==> src/rtl/eq_coeff_pkg.sv <==
`default_nettype none
// ---------------------------------------------------------------------------
// eq_coeff_pkg : shared constants, coefficient select codes and FSM states
// Rev 1.0
// ---------------------------------------------------------------------------
package eq_coeff_pkg;

   localparam int COEFF_W_DEF = 18;

   localparam logic [2:0] SEL_A0 = 3'd0;
   localparam logic [2:0] SEL_A1 = 3'd1;
   localparam logic [2:0] SEL_A2 = 3'd2;
   localparam logic [2:0] SEL_B0 = 3'd3;
   localparam logic [2:0] SEL_B1 = 3'd4;
   localparam logic [2:0] SEL_B2 = 3'd5;

   // 1.0 in Q2.(COEFF_W_DEF-2)
   localparam logic [COEFF_W_DEF-1:0] UNITY_Q = COEFF_W_DEF'(1) << (COEFF_W_DEF - 2);

   typedef enum logic [1:0] {
      IDLE   = 2'd0,
      ARMED  = 2'd1,
      UPDATE = 2'd2,
      DONE   = 2'd3
   } state_t;

endpackage
`default_nettype wire

==> src/rtl/eq_coeff_bank.sv <==
`default_nettype none
// ---------------------------------------------------------------------------
// eq_coeff_bank : shadow/active coefficient set for one biquad band
// Rev 1.0
// ---------------------------------------------------------------------------
module eq_coeff_bank
   import eq_coeff_pkg::*;
#(
   parameter int COEFF_W = COEFF_W_DEF
) (
   input  logic                   clk,
   input  logic                   rst,
   input  logic                   i_ld,
   input  logic [2:0]             i_sel,
   input  logic [COEFF_W-1:0]     i_data,
   input  logic                   i_copy,
   output logic [6*COEFF_W-1:0]   o_act,
   output logic                   o_dirty
`ifdef EQ_COEFF_READBACK_EN
   ,
   output logic [6*COEFF_W-1:0]   o_shd
`endif
);

   localparam logic [COEFF_W-1:0]   c_UNITY = COEFF_W'(1) << (COEFF_W - 2);
   localparam logic [COEFF_W-1:0]   c_ZERO  = '0;
   // Packing from LSB: A0, A1, A2, B0, B1, B2 -> passthrough has A0 = B0 = 1.0
   localparam logic [6*COEFF_W-1:0] c_RESET = {c_ZERO, c_ZERO, c_UNITY,
                                               c_ZERO, c_ZERO, c_UNITY};

   logic [6*COEFF_W-1:0] r_shd;
   logic [6*COEFF_W-1:0] r_act;
   logic                 r_dirty;

   always_ff @(posedge clk) begin
      if (rst) begin
         r_shd   <= c_RESET;
         r_act   <= c_RESET;
         r_dirty <= 1'b0;
      end else begin
         if (i_ld) begin
            for (int s = 0; s < 6; s++) begin
               if (i_sel == 3'(s)) begin
                  r_shd[s*COEFF_W +: COEFF_W] <= i_data;
               end
            end
            r_dirty <= 1'b1;
         end
         if (i_copy) begin
            r_act   <= r_shd;
            r_dirty <= 1'b0;
         end
      end
   end

   assign o_act   = r_act;
   assign o_dirty = r_dirty;
`ifdef EQ_COEFF_READBACK_EN
   assign o_shd   = r_shd;
`endif

endmodule
`default_nettype wire

==> src/rtl/eq_coeff_loader.sv <==
`default_nettype none
// ---------------------------------------------------------------------------
// eq_coeff_loader : stages biquad coefficients, commits them on a sample tick
// Rev 1.0 -- define EQ_COEFF_READBACK_EN to add the registered readback port
// ---------------------------------------------------------------------------
module eq_coeff_loader
   import eq_coeff_pkg::*;
#(
   parameter int NUM_BANDS  = 4,
   parameter int COEFF_W    = COEFF_W_DEF,
   parameter int BAND_IDX_W = 3
) (
   input  logic                             clk,
   input  logic                             rst,
   input  logic                             wr_valid,
   output logic                             wr_ready,
   input  logic [BAND_IDX_W-1:0]            wr_band,
   input  logic [2:0]                       wr_sel,
   input  logic [COEFF_W-1:0]               wr_data,
   input  logic                             commit_req,
   output logic                             commit_ack,
   input  logic                             sample_tick,
   output logic [NUM_BANDS*3*COEFF_W-1:0]   coeff_a,
   output logic [NUM_BANDS*3*COEFF_W-1:0]   coeff_b,
   output logic [NUM_BANDS-1:0]             coeff_we,
   output logic [NUM_BANDS-1:0]             coeff_set,
   output logic                             busy,
   output logic                             err
`ifdef EQ_COEFF_READBACK_EN
   ,
   input  logic [BAND_IDX_W-1:0]            rd_band,
   input  logic [2:0]                       rd_sel,
   input  logic                             rd_src,
   output logic [COEFF_W-1:0]               rd_data
`endif
);

   localparam logic [BAND_IDX_W:0] c_NUM_BANDS = (BAND_IDX_W + 1)'(NUM_BANDS);

   state_t                 r_state;
   state_t                 w_state_nx;
   logic [NUM_BANDS-1:0]   w_dirty;
   logic [NUM_BANDS-1:0]   w_pick;
   logic [NUM_BANDS-1:0]   w_copy;
   logic [NUM_BANDS-1:0]   w_ld;
   logic [NUM_BANDS-1:0]   r_we;
   logic [NUM_BANDS-1:0]   r_set;
   logic                   r_err;
   logic                   w_wr_fire;
   logic                   w_wr_legal;
   logic [6*COEFF_W-1:0]   w_act [NUM_BANDS];
`ifdef EQ_COEFF_READBACK_EN
   logic [6*COEFF_W-1:0]   w_shd [NUM_BANDS];
   logic [COEFF_W-1:0]     w_rd_mux;
   logic [COEFF_W-1:0]     r_rd_data;
`endif

   assign wr_ready   = (r_state == IDLE);
   assign w_wr_fire  = wr_valid & wr_ready;
   assign w_wr_legal = (wr_sel <= SEL_B2) && ({1'b0, wr_band} < c_NUM_BANDS);

   // Isolate the lowest set dirty bit: bands are served in ascending order
   assign w_pick = w_dirty & (~w_dirty + NUM_BANDS'(1));

   for (genvar b = 0; b < NUM_BANDS; b++) begin : g_band
      assign w_ld[b] = w_wr_fire & w_wr_legal & (wr_band == BAND_IDX_W'(b));

      eq_coeff_bank #(
         .COEFF_W (COEFF_W)
      ) u_bank (
         .clk     (clk),
         .rst     (rst),
         .i_ld    (w_ld[b]),
         .i_sel   (wr_sel),
         .i_data  (wr_data),
         .i_copy  (w_copy[b]),
         .o_act   (w_act[b]),
         .o_dirty (w_dirty[b])
`ifdef EQ_COEFF_READBACK_EN
         ,
         .o_shd   (w_shd[b])
`endif
      );

      assign coeff_a[b*3*COEFF_W +: 3*COEFF_W] = w_act[b][0 +: 3*COEFF_W];
      assign coeff_b[b*3*COEFF_W +: 3*COEFF_W] = w_act[b][3*COEFF_W +: 3*COEFF_W];
   end

   always_ff @(posedge clk) begin
      if (rst) begin
         r_state <= IDLE;
      end else begin
         r_state <= w_state_nx;
      end
   end

   // The first copy fires on the tick edge itself so the first coeff_we
   // appears one cycle after the tick; DONE follows once the mask is empty.
   always_comb begin
      w_state_nx = r_state;
      w_copy     = '0;
      case (r_state)
         IDLE: begin
            if (commit_req) w_state_nx = ARMED;
         end
         ARMED: begin
            if (sample_tick) begin
               if (w_dirty != '0) begin
                  w_copy     = w_pick;
                  w_state_nx = UPDATE;
               end else begin
                  w_state_nx = DONE;
               end
            end
         end
         UPDATE: begin
            if (w_dirty != '0) w_copy = w_pick;
            else               w_state_nx = DONE;
         end
         DONE: begin
            w_state_nx = IDLE;
         end
         default: begin
            w_state_nx = IDLE;
         end
      endcase
   end

   always_ff @(posedge clk) begin
      if (rst) begin
         r_we  <= '0;
         r_set <= '0;
         r_err <= 1'b0;
      end else begin
         r_we  <= w_copy;
         r_set <= r_set | w_copy;
         r_err <= r_err | (w_wr_fire & ~w_wr_legal);
      end
   end

   assign coeff_we   = r_we;
   assign coeff_set  = r_set;
   assign err        = r_err;
   assign commit_ack = (r_state == DONE);
   assign busy       = (r_state != IDLE);

`ifdef EQ_COEFF_READBACK_EN
   // Unmatched band or select codes fall through to zero
   always_comb begin
      w_rd_mux = '0;
      for (int b = 0; b < NUM_BANDS; b++) begin
         for (int s = 0; s < 6; s++) begin
            if ((rd_band == BAND_IDX_W'(b)) && (rd_sel == 3'(s))) begin
               w_rd_mux = rd_src ? w_act[b][s*COEFF_W +: COEFF_W]
                                 : w_shd[b][s*COEFF_W +: COEFF_W];
            end
         end
      end
   end

   always_ff @(posedge clk) begin
      if (rst) begin
         r_rd_data <= '0;
      end else begin
         r_rd_data <= w_rd_mux;
      end
   end

   assign rd_data = r_rd_data;
`endif

endmodule
`default_nettype wire

==> config.mk <==
export PLATFORM = ihp-sg13g2
export DESIGN_NAME = eq_coeff_loader
export DESIGN_NICKNAME = d
export VERILOG_FILES = /design/src/rtl/eq_coeff_pkg.sv /design/src/rtl/eq_coeff_bank.sv /design/src/rtl/eq_coeff_loader.sv
export SDC_FILE = /design/constraint.sdc
export NUM_CORES = 1
export LEC_CHECK = 0
export ABC_AREA = 0
export BUFFER_PORTS_ARGS = -buffer_cell sg13g2_buf_2
export CORE_ASPECT_RATIO = 0.9
export CORE_UTILIZATION = 54
export DETAILED_ROUTE_END_ITERATION = 16
export MAX_ROUTING_LAYER = Metal4
export PLACE_DENSITY = 0.74
export SETUP_SLACK_MARGIN = 0.3
export SYNTH_ARGS = -nofsm -noshare
export SYNTH_HDL_FRONTEND = slang
export SYNTH_SLANG_ARGS = --single-unit
==> constraint.sdc <==
create_clock -name clk -period 2 [get_ports clk]
set_input_delay 0.2 -clock clk [delete_from_list [all_inputs] [get_ports clk]]
set_output_delay 0.2 -clock clk [all_outputs]
set_load 0.05 [all_outputs]
## After elaboration in Yosys (flattened, before gate mapping)

Cells that the tools add are included.

| word-level totals | value |
|---|---|
| word-level logic and storage cells | 108 |
| register bits | 879 |
| output and inout bits | 444 |

| operators by class | value |
|---|---|
| reduce and logical (&&, ||, !) cells | 35 |
| equality and inequality tests | 14 |
| add/sub/neg operators | 1 |
| mux-type cells | 8 |
| order comparisons | 2 |
| bitwise logic cells | 12 |

Operators by type and width:

| kind | count |
|---|---|
| AND reduction 2 bit | 24 |
| equality test 3 x 2 -> 1 bit, second input constant | 4 |
| 2-to-1 mux 4 bit | 2 |
| one-hot mux 2 bit (4 select lines) | 1 |
| one-hot mux 4 bit (2 select lines) | 1 |
| OR reduction 2 bit | 4 |
| bitwise AND 1 bit | 7 |
| equality test 3 x 1 -> 1 bit, second input constant | 2 |
| equality test 3 bit, second input constant | 2 |
| logical NOT 3 bit | 2 |
| 2-to-1 mux 2 bit | 3 |
| adder 4 x 1 -> 4 bit, second input constant | 1 |
| bitwise AND 4 bit | 1 |
| equality test 2 bit, second input constant | 2 |
| != test 2 bit, second input constant | 2 |
| NOT 4 bit | 1 |
| OR 4 bit | 1 |
| nonzero test 4 bit | 1 |
| <= comparator 3 bit, second input constant | 1 |
| less-than comparator 3 bit, second input constant | 1 |
| AND reduction 3 bit | 1 |
| equality test 2 x 1 -> 1 bit, second input constant | 1 |
| logical NOT 2 bit | 1 |
| != test 2 x 1 -> 1 bit, second input constant | 1 |
| 5 further kinds | 5 |

## Depth between registers and ports, before layout

Gate-level depths: netlist (run 1).

| logic depth | value |
|---|---|
| depth in word-level cells | 7 |
| depth in mapped cells | 11 |
| gate-level depth less buffers | 6 |

## By module

Synthesis (run 1) repeated with hierarchy kept, for this count alone.

| unflattened totals | value |
|---|---|
| cells, all modules | 3459 |
| area total of the unflattened synthesis | 70582.0 µm² |

Modules (own cells, without submodules):

| module | cells each | seq. area each (µm²) | instances | area each (µm²) |
|---|---|---|---|---|
| eq_coeff_bank at g_band[0].u_bank ... | 850 | 10630.6 | 3 | 17391.0 |
| eq_coeff_bank at g_band[1].u_bank | 850 | 10630.6 | 1 | 17449.1 |
| eq_coeff_loader | 59 | 538.9 | 1 | 959.8 |

## Worst setup path before layout (run 1)

OpenSTA, ideal clock, no wires.

| path | value |
|---|---|
| path type | reg-to-reg |
| from | reg r_state[1] |
| to | reg g_band[2].u_bank.r_shd[100] |
| stages on the path, launching flop included | 10 |
| setup slack | 671 ps |
| period minus slack after synthesis | 1329 ps |
| arrival | 1206 ps |
| setup time | 122 ps |
| data required time | 1878 ps |
| cells stage by stage | dfrbpq_1 buf_16 or2_1 buf_8 nor4_2 buf_8 nor2b_2 buf_8 buf_8 mux2_1 |

| between the ends | value |
|---|---|
| cells in the longest elaborated chain, start to end | 5 |

Ends and longest elaborated chain:

| element | RTL line | text |
|---|---|---|
| from (decl) | eq_coeff_loader.sv:40 | `state_t r_state;` |
| from (signal assigned) | eq_coeff_loader.sv:93 | `r_state <= w_state_nx;` |
| logical NOT 2 bit | eq_coeff_loader.sv:58 | `assign wr_ready = (r_state == IDLE);` |
| bitwise AND 1 bit | eq_coeff_loader.sv:59 | `assign w_wr_fire = wr_valid & wr_ready;` |
| bitwise AND 1 bit (2 in series) | eq_coeff_loader.sv:66 | `assign w_ld[b] = w_wr_fire & w_wr_legal & (wr_band == BAND_IDX_W'(b));` |
| AND reduction 2 bit (no line) | n/a |  |
| to (signal assigned) | eq_coeff_bank.sv:37 | `r_shd <= c_RESET;` |
| to (signal, indexed assignment) | eq_coeff_bank.sv:44 | `r_shd[s*COEFF_W +: COEFF_W] <= i_data;` |
| to (decl) | eq_coeff_bank.sv:31 | `logic [6*COEFF_W-1:0] r_shd;` |

Every way passes these cells.
A chain may end at the register's enable or synchronous reset.

## Worst setup path after layout (run 1)

| path | value |
|---|---|
| from | reg r_state[0] |
| to | reg g_band[1].u_bank.r_shd[77] |

| between the ends | value |
|---|---|
| cells in the longest elaborated chain, start to end | 5 |

Ends and longest elaborated chain:

| element | RTL line |
|---|---|
| logical NOT 2 bit | eq_coeff_loader.sv:58 |
| bitwise AND 1 bit | eq_coeff_loader.sv:59 |
| bitwise AND 1 bit (2 in series) | eq_coeff_loader.sv:66 |
| AND reduction 2 bit (no line) | n/a |
| to (signal assigned) | eq_coeff_bank.sv:37 |
| to (signal, indexed assignment) | eq_coeff_bank.sv:44 |
| to (decl) | eq_coeff_bank.sv:31 |

Every way passes these cells.

==> impl_summary.md, run 1 <==
Worst setup path
The capturing instance or port of the critical path is g_band[1].u_bank.r_shd[77]$_SDFFE_PP0P_. The number of buffer and inverter instances along the worst setup path is 2. On the worst path, the slowest cell contributes a delay of 0.42 ns. Walking the worst path, the cells encountered are or2_1, inv_8, nand4_1, nor2_1, buf_4, mux2_1. The most critical setup path has its startpoint at r_state[0]$_SDFFE_PP0P_. The kind of cell with the highest combined delay along the critical path is simple AND/OR/NAND/NOR gates.

The worst flop-to-flop path startpoint is r_state[0]$_SDFFE_PP0P_. The endpoint identified for the worst register-to-register timing path is g_band[1].u_bank.r_shd[77]$_SDFFE_PP0P_. The cell count along the critical path is 6.

The required time of the worst setup path is around 2.2 ns. The slowest stage cell on the critical path is sg13g2_nor2_1. STA classifies the critical path endpoint as a flop. STA puts the critical path data arrival time at 1.95 ns.

The maximum net fanout on the critical path is 8. The setup slack on the worst flop-to-flop path is 0.28 ns. The critical setup path kind is reg -> reg.

The worst setup path is launched from a flop. The number of cells on the worst reg-to-reg path is 6.

Pwr
The internal portion of the total power is 33.4 mW. The peak ir drop on the vdd network is 0.0109 V. Net switching is roughly 15% of the power. For this design the ratio of total power to cell area is 449 mW/mm^2.

The combinational cell fraction of total power is around 2.3%. The analysis attributes to cell leakage a power of 3270 nW. The part of the power in registers is between 60% and 70%. The analysis attributes to net switching a power of between 5 and 6 mW.

The clock network fraction of design power is 36.8%.

Synthesis
The synthesized design devotes to its leading area cell type 60.2% of total area. In the post-synthesis netlist, the biggest area contributors are sg13g2_dfrbpq_1 (60%), sg13g2_mux2_1 (15%), sg13g2_nor2b_1 (7.7%). For this run, the leading register cell type out of synthesis is sg13g2_dfrbpq_1. In this run the cell area of the synthesized design comes to 0.0715 sq mm. The library cell occupying the most area in the post-synthesis netlist is sg13g2_dfrbpq_1. Sequential elements use 60.2% of the synthesized area. The synthesis warning total is 1.

Averaged over all synthesized cells, the footprint is 22.8 sq um. The number of instances in the synthesized netlist is between 3000 and 4000. In this run, distinct cell masters in the synthesized netlist total 34. The synthesized design contains 879 register bits.

Layout
In the final layout, the share of cells above drive strength 1 is around 15%. The number of diodes is 0. The number of filler cells placed in the layout is 5958. The relative area change from synthesis to final layout is 21.8%.

The final net count is 4788. In the layout the commonest cells are sg13g2_dfrbpq_1 (879), sg13g2_tiehi (879), sg13g2_nor2b_1 (607). The sequential cell area is between 0.04 and 0.05 sq mm. Summing all non-filler instances in the final layout gives an area of 0.0871 sq mm. The total area of multi-input combinational cells is 0.0238 sq mm. The non-filler instance count after layout is 4760.

Detailed routing
After detailed routing, the average wire length per cell comes to 31.0 microns. The number of iterations in the first detailed-routing pass is 5. The via count is 25300. The iteration-0 DRC count of the detailed router is 991.

The count of antenna-violating nets left after detailed routing is 0. The vias per cell is 5.32. The DRC violation count after routing is 0.

The total length of routed wires is 147000 microns.

GRT
The total overflow left after global routing is 0. The Metal4 usage in global routing is less than 1%. The number of antenna violations at the first check in global routing is 0. Entering global routing, the biggest net connects 17 pins. Metal2 is the most crowded layer. For this run, global-route usage on Metal2 was measured as 27.9%. Across every metal layer, demand over resource in global routing totals approximately 16%. The Metal3 routing resource usage after global routing is 19.8%. The first global-routing pass estimated 213000 microns of wire. The via count of the first global-routing pass is 27100.

Placement
The post-detailed-placement cell area is 0.0810 sq mm. The congestion estimate from routability-driven global placement came to about 0.69. Detailed placement finished with a half-perimeter wire length of 115000 microns. Counting tap cells, the placed design contains a total of roughly 4600 instances. The count of input and output buffers is around 470.

Clock tree
The root buffer cell chosen for the clock tree is sg13g2_buf_16. The clock edge transition at the registers on the reported setup and hold paths is 0.03 ns. The clock tree synthesis step divided the H-tree into 4 levels. Buffers inserted to repair hold after CTS numbered 0. The maximum clock insertion buffer count is 3. For this design, the sink count on the clock tree is 879.

The clock network latency to the later pin of the worst-skew pair is around 0.36 ns. TritonCTS built the clock tree. The TritonCTS buffer count is 127.

Status
The checks that failed: max-fanout violations. The run finished, with violations left.

Floorplan
The vertical extent of the die is 380 microns. The number of rows in the core area is 90. The count of inserted tapcells is 0. Once the floorplan was initialized, standard cells occupied ~55% of the core. During I/O placement, the number of pins put on the boundary was 473. The die outline area is 0.159 sq mm. The horizontal extent of the die is 419 microns. The total area inside the core boundary comes to 0.130 sq mm.

STA
The worst-case clock skew is 0.0143 ns. The maximum achievable frequency is 582 MHz. For the finished layout, the period the worst path requires is 1.72 ns. The max-fanout violation count was 1. The final critical-path share of the clock period is 85.9%.

The worst-case headroom to the max-slew limit is 68.1%. The number of failing setup endpoints in the final timing report is 0. Setup repair after global routing could not meet its margin everywhere.

The actual transition at the worst max-transition pin is around 0.8 ns. The post-route setup TNS is 0 ns. The number of endpoints with negative hold slack in the final report came to 0. The max-slew violation count is 0.

Job
The tool flagged a number of max-cap violations equal to 0.

Min path
The class of the most critical hold timing path is in -> reg.
==> worst min path at each step <==
stage / startpoint / to / slack, ns / depth (start not counted)
4_1_cts: wr_valid / err$_SDFF_PP0_ / 0.01 / 3
5_1_grt: wr_valid / err$_SDFF_PP0_ / 0.01 / 3
3_3_place_gp: coeff_set[0]$_SDFF_PP0_ / coeff_set[0]$_SDFF_PP0_ / 0.27 / 2
6_report: wr_valid / err$_SDFF_PP0_ / 0.1 / 3
3_5_place_dp: g_band[1].u_bank.r_shd[55]$_SDFFE_PP0P_ / g_band[1].u_bank.o_act[55]$_SDFFE_PP0P_ / 0.28 / 2
2_1_floorplan: g_band[1].u_bank.r_shd[10]$_SDFFE_PP0P_ / g_band[1].u_bank.o_act[10]$_SDFFE_PP0P_ / 0.27 / 2
==> repair_timing <==
action / in CTS / in global routing
endpoints found under the setup margin: 191 / 307
gates resized for setup: 6 / 20
setup buffers: 3 / 10
pin swaps: 0 / 0
==> worst reg2reg max path: cells and delay by family (launching register included) <==
kind          cells  stage delay [ns]
simple gates      3             0.90
buf+inv           2             0.30
flops             1             0.23
mux               1             0.18
==> cells in the mapped netlist, types with 34 or more instances <==
cell type          n
sg13g2_a21o_1    107
sg13g2_a21oi_1   116
sg13g2_and3_1    107
sg13g2_buf_1     128
sg13g2_buf_16     34
sg13g2_buf_2      49
sg13g2_buf_8      56
sg13g2_dfrbpq_1  879
sg13g2_mux2_1    595
sg13g2_nand2_1   227
sg13g2_nand3b_1   54
sg13g2_nor2b_1   608
sg13g2_o21ai_1    53
==> state kept, by name, summed over array words and instances (netlist names) <==
register and count:
g_band.u_bank.o_act 432, coeff_set 4, g_band.u_bank.r_shd 432, err 1, g_band.u_bank.o_dirty 4, r_state 2
coeff_we 4
==> metal layers <==
metal	wire length, microns	share of wire [%]	vias up
Metal1	-	-	13600
Metal2	76300	52	11500
Metal3	68600	47	292
Metal4	2540	1.7	0
Metal5	0	0	-
==> power groups by stage <==
stage                     Combinational (mW)  Clock, mW  Sequential, mW
after global placement                 0.879          0            24.0
after floorplan                        0.631          0            24.0
final                                  0.919       14.4            23.8
after global routing                    1.02       15.0            23.8
after CTS                              0.888       14.4            23.8
after detailed placement               0.883          0            24.0
==> logic make-up (layout without fill, tap and decap cells) <==
logic type / after synthesis / count (layout) / share of synthesized area [%]
AND/OR/NAND/NOR: 1086 / 1086 / 14.1
flip-flops: 879 / 879 / 60.2
multiplexers: 595 / 595 / 15.1
buffers and inverters: 301 / 1043 / 6.48
AO/OA/AOI/OAI: 278 / 278 / 4.08
other: 1 / 879 / 0.0102
==> stage by stage <==
step           worst slack, ns  utilization [%]  power (mW)  hold slack, ns
2_1_floorplan            0.671                -        24.6           0.269
3_3_place_gp            0.0906             62.2        24.9           0.271
6_report                 0.281             66.8        39.1          0.0982
5_1_grt                  0.171             66.8        39.8          0.0125
4_1_cts                  0.292             66.7        39.1          0.0114
3_5_place_dp             0.115             62.2        24.9           0.276
==> area by class of cell <==
cell class / count / area share, %
Sequential cell: 879 / 49.5
Multi-Input combinational cell: 1959 / 27.4
Timing Repair Buffer: 900 / 9.03
Tie cell: 879 / 7.33
Clock buffer: 129 / 6.72
Inverter: 13 / 0.102
Clock inverter: 1 / 0.00625
(Power assumes the default switching activity.)
==> inputs of run 2 (changes only) <==
--- a/config.mk
+++ b/config.mk
@@ -7,12 +7,12 @@
 export LEC_CHECK = 0
 export ABC_AREA = 0
 export BUFFER_PORTS_ARGS = -buffer_cell sg13g2_buf_2
-export CORE_ASPECT_RATIO = 0.9
+export CORE_ASPECT_RATIO = 1.5
 export CORE_UTILIZATION = 54
 export DETAILED_ROUTE_END_ITERATION = 16
-export MAX_ROUTING_LAYER = Metal4
 export PLACE_DENSITY = 0.74
 export SETUP_SLACK_MARGIN = 0.3
 export SYNTH_ARGS = -nofsm -noshare
 export SYNTH_HDL_FRONTEND = slang
+export SYNTH_HIERARCHICAL = 1
 export SYNTH_SLANG_ARGS = --single-unit
==> impl_summary.md, run 2 <==
Worst setup path
The launching element of the worst setup path is r_state[0]$_SDFFE_PP0P_. The endpoint of the worst-slack reg-to-reg timing path is g_band[2].u_bank/r_shd[39]$_SDFFE_PP0P_. The signal on the critical path passes through nor2_2, nand3_1, nor3_2, nor2b_2, nand3b_1, buf_1, buf_4, mux2_1.

The arrival time of the worst setup path is 1.93 ns (-0.02 ns). The count of cells along the worst register-to-register path is 8 (+2). The required time of the worst setup path is 2.23 ns (about the same). The number of buffer and inverter instances along the worst setup path is 2 (unchanged). The critical path capture point type is a flop.

The startpoint identified for the worst register-to-register timing path is r_state[0]$_SDFFE_PP0P_. Among all stages on the critical path, the largest delay is contributed by sg13g2_nand3b_1. On the critical path the largest part of the delay comes from simple AND/OR/NAND/NOR gates. The critical path in this run is classified as reg -> reg. The setup slack on the worst flop-to-flop path is 0.31 ns (+0.03 ns).

The largest stage delay on the critical path is 0.23 ns (-0.19 ns). The maximum net fanout on the critical path came to 7 (-1). The worst setup path is launched from a flop.

Synthesis
The leading cell type by number of instances after synthesis is sg13g2_dfrbpq_1. The number of distinct library cells after synthesis is 26 (-24%). Ranked by total cell area, the synthesized netlist is headed by sg13g2_dfrbpq_1 (61%), sg13g2_mux2_1 (11%), sg13g2_nor2b_1 (5.7%).

The synthesis-stage register bit count is 879 (unchanged). The number of instances in the synthesized netlist is 3459 (+10%). For this run, the leading register cell type out of synthesis is sg13g2_dfrbpq_1. The synthesized area per cell is 20.4 sq um (-10%). The synthesis warning total was 7 (+6). The library cell occupying the most area in the post-synthesis netlist is sg13g2_dfrbpq_1. The area share of the largest cell type after synthesis is 61.0% (+0.78 points). The sequential-to-total area share from yosys stat is 61.0% (+0.78 points). The summed instance area of the synthesized netlist is 0.0706 sq mm (-1.3%). In the synthesized netlist, the cells that appear most often are sg13g2_dfrbpq_1 (879), sg13g2_mux2_1 (440), sg13g2_nor2b_1 (440).

Pwr
The leakage component of the power came to 3120 nW (-4.6%). The peak ir drop on the vdd network was 0.0320 V (+190%). The total power came to 39.1 mW (about the same). The total power divided by cell area is 445 mW/mm^2 (-0.98%).

Layout
Leaving out fill and tap cells, the most frequent cells in the layout are sg13g2_tiehi (879), sg13g2_dfrbpq_1 (877), sg13g2_buf_2 (516). The number of diodes came to 0 (unchanged). The library cell used most frequently in the layout, excluding fill and tap cells, is sg13g2_tiehi. The fraction of final layout cells sized beyond drive strength 1 was 14.8% (-0.36 points). The final non-filler cell area is 0.0879 sq mm (+0.92%). The final net count is 5160 (+7.8%). The area growth from synthesis to layout is 24.5%.

Detailed routing
The final routed wire length divided by cell count is 28.7 microns (-7.2%). The vias per cell is 5.29 (-0.61%). The count of antenna-violating nets left after detailed routing is 0 (unchanged). The total length of routed wires is 147000 microns (about the same). The number of iterations in the first detailed-routing pass came to 5 (unchanged). The iteration-0 DRC count of the detailed router is 1332 (+34%). The via count came to 27200 (+7.2%). The DRC violation count after routing was 0 (unchanged).

GRT
The overall overflow remaining after global route is 0 (unchanged). The number of antenna violations at the first check in global routing was 0 (unchanged). The Metal4 usage in global routing came to 0.155% (+0.081 points). In this run the most used layer during global routing was Metal2.

The via count of the first global-routing pass is 28400 (+4.8%). The Metal3 routing resource usage after global routing is 19.5% (-0.31 points). The Metal2 routing resource usage after global routing is 29.1% (+1.2 points). The first-pass GRT wire length came to 217000 microns (+1.9%). The pin count of the biggest net entering global routing is 17 (unchanged). The overall global routing resource usage is 12.0% (-4.2 points).

STA
The number of failing setup endpoints in the final timing report was 0 (unchanged). The post-route setup TNS is 0 ns (unchanged). The final critical delay including setup and external delays is 1.69 ns (-0.0266 ns).

The actual transition at the worst max-transition pin was 0.534 ns (-0.266 ns). The max-fanout violation count is 1 (unchanged). The final critical-path share of the clock period is 84.6% (-1.3 points). Setup repair after global routing could not meet its margin everywhere. The max-slew violation count is 0 (unchanged). The maximum achievable frequency is 591 MHz (+1.6%). The worst-case headroom to the max-slew limit is 78.7% (+11 points). The number of endpoints with negative hold slack in the final report is 0 (unchanged). The hold slack is 0.103 ns (+0.00487 ns). The worst-case clock skew is 0.0120 ns (-0.00231 ns).

Clock tree
The maximum clock insertion buffer count is 3 (unchanged). The count of clock tree sinks is 879 (unchanged). The TritonCTS buffer count is 127 (unchanged). The hold-fix buffer count after cts is 0 (unchanged). Clock tree synthesis selected as its root buffer the cell sg13g2_buf_16. The clock network latency to the later pin of the worst-skew pair is 0.37 ns (about the same). The clock edge transition at the registers on the reported setup and hold paths is 0.03 ns (about the same).

The number of H-tree levels is 4 (unchanged). TritonCTS built the clock tree.

Floorplan
The horizontal extent of the die is 330 microns (-21%). The number of rows in the core area was 116 (+29%). The initial core utilization is 54.6% (-0.25 points).

The die outline area came to 0.158 sq mm (-0.87%). The total I/O pin count is 473 (unchanged). The count of inserted tapcells is 0 (unchanged). The vertical extent of the die came to 478 microns (+26%). The core area came to 0.129 sq mm (-0.83%).

Placement
The count of input and output buffers came to 472 (unchanged). The post-detailed-placement cell area is 0.0817 sq mm (+0.85%). The placer's final routability congestion estimate is 0.548 (-21%). The half-perimeter wire length after placement is 114000 microns (-0.55%).

Min path
The startpoint of the most critical hold path is sample_tick. The worst hold path depth came to 3 (unchanged). The class of the most critical hold timing path is in -> reg.

The worst hold path terminates at r_state[0]$_SDFFE_PP0P_.

Status
The checks that failed: max-fanout violations. The run finished, with violations left.

Job
The number of maximum-capacitance constraint violations is 0 (unchanged).
run 2: cell types whose count changed after synthesis, sizes merged, moves of 106 or more:
cell / delta
and3: -106
a21o: -106
nor2b: -106
nand2: +209
mux2: -155
nand2b: +405
a21oi: +311
run 2: worst max path at each step:
stage          slack, ns                                       to  cells past startpoint
3_5_place_dp        0.07   g_band[0].u_bank/r_shd[6]$_SDFFE_PP0P_                      8
2_1_floorplan       0.52  g_band[1].u_bank/r_shd[88]$_SDFFE_PP0P_                      8
5_1_grt             0.23  g_band[2].u_bank/r_shd[45]$_SDFFE_PP0P_                      8
3_3_place_gp        0.09   g_band[0].u_bank/r_shd[4]$_SDFFE_PP0P_                      9
6_report            0.31  g_band[2].u_bank/r_shd[39]$_SDFFE_PP0P_                      8
4_1_cts             0.23  g_band[2].u_bank/r_shd[29]$_SDFFE_PP0P_                      7
run 2: worst register-to-register path, delay by kind of cell (launching register included):
family                 cells  stage delay [ns]
AND/OR/NAND/NOR            5             0.99
flip-flops                 1             0.21
multiplexers               1             0.14
buffers and inverters      2             0.23
run 2: stage by stage:
| step | util [%] | setup slack (ns) | instances |
|---|---|---|---|
| 4_1_cts | 67.8 | 0.230 | 5119 |
| 3_3_place_gp | 63.2 | 0.0889 | 4985 |
| 3_5_place_dp | 63.2 | 0.0749 | 4987 |
| 2_1_floorplan | - | 0.523 | 4333 |
| 6_report | 68.0 | 0.308 | 5132 |
| 5_1_grt | 68.0 | 0.230 | 5132 |
run 2: where the power goes:
part,internal [mW],switching (mW)
sequential,23.8,0.0136
clock,9.35,5.01
combinational,0.214,0.689
run 2: area by class of cell:
type,instances,area (sq um)
Multi-Input combinational cell,2316,24500
Tie cell,879,6380
Clock inverter,1,5.44
Clock buffer,129,5850
Inverter,6,32.7
Sequential cell,879,43100
Timing Repair Buffer,922,8030
Fill cell,6012,41400
run 2: cells by family after synthesis:
logic type / count (synthesis) / synth area share (%)
and+or+nand+nor: 1443 / 17.8
DFF: 879 / 61.0
muxes: 440 / 11.3
AOI/OAI and AO/OA: 433 / 5.57
buffers and inverters: 259 / 4.28
other: 5 / 0.0514
run 2: repair_timing:
action                                  in CTS  in global routing
resized for setup                            7                 28
endpoints found under the setup margin     382                370
pin swaps                                    1                  8
setup buffers                                2                 13
run 2: per-layer routing:
metal / vias up / wire [microns] / part of all wire, %
Metal1: 14500 / - / -
Metal2: 12300 / 78700 / 53
Metal3: 286 / 66800 / 45
Metal4: 2 / 1980 / 1.3
Metal5: - / 7 / 0.0047
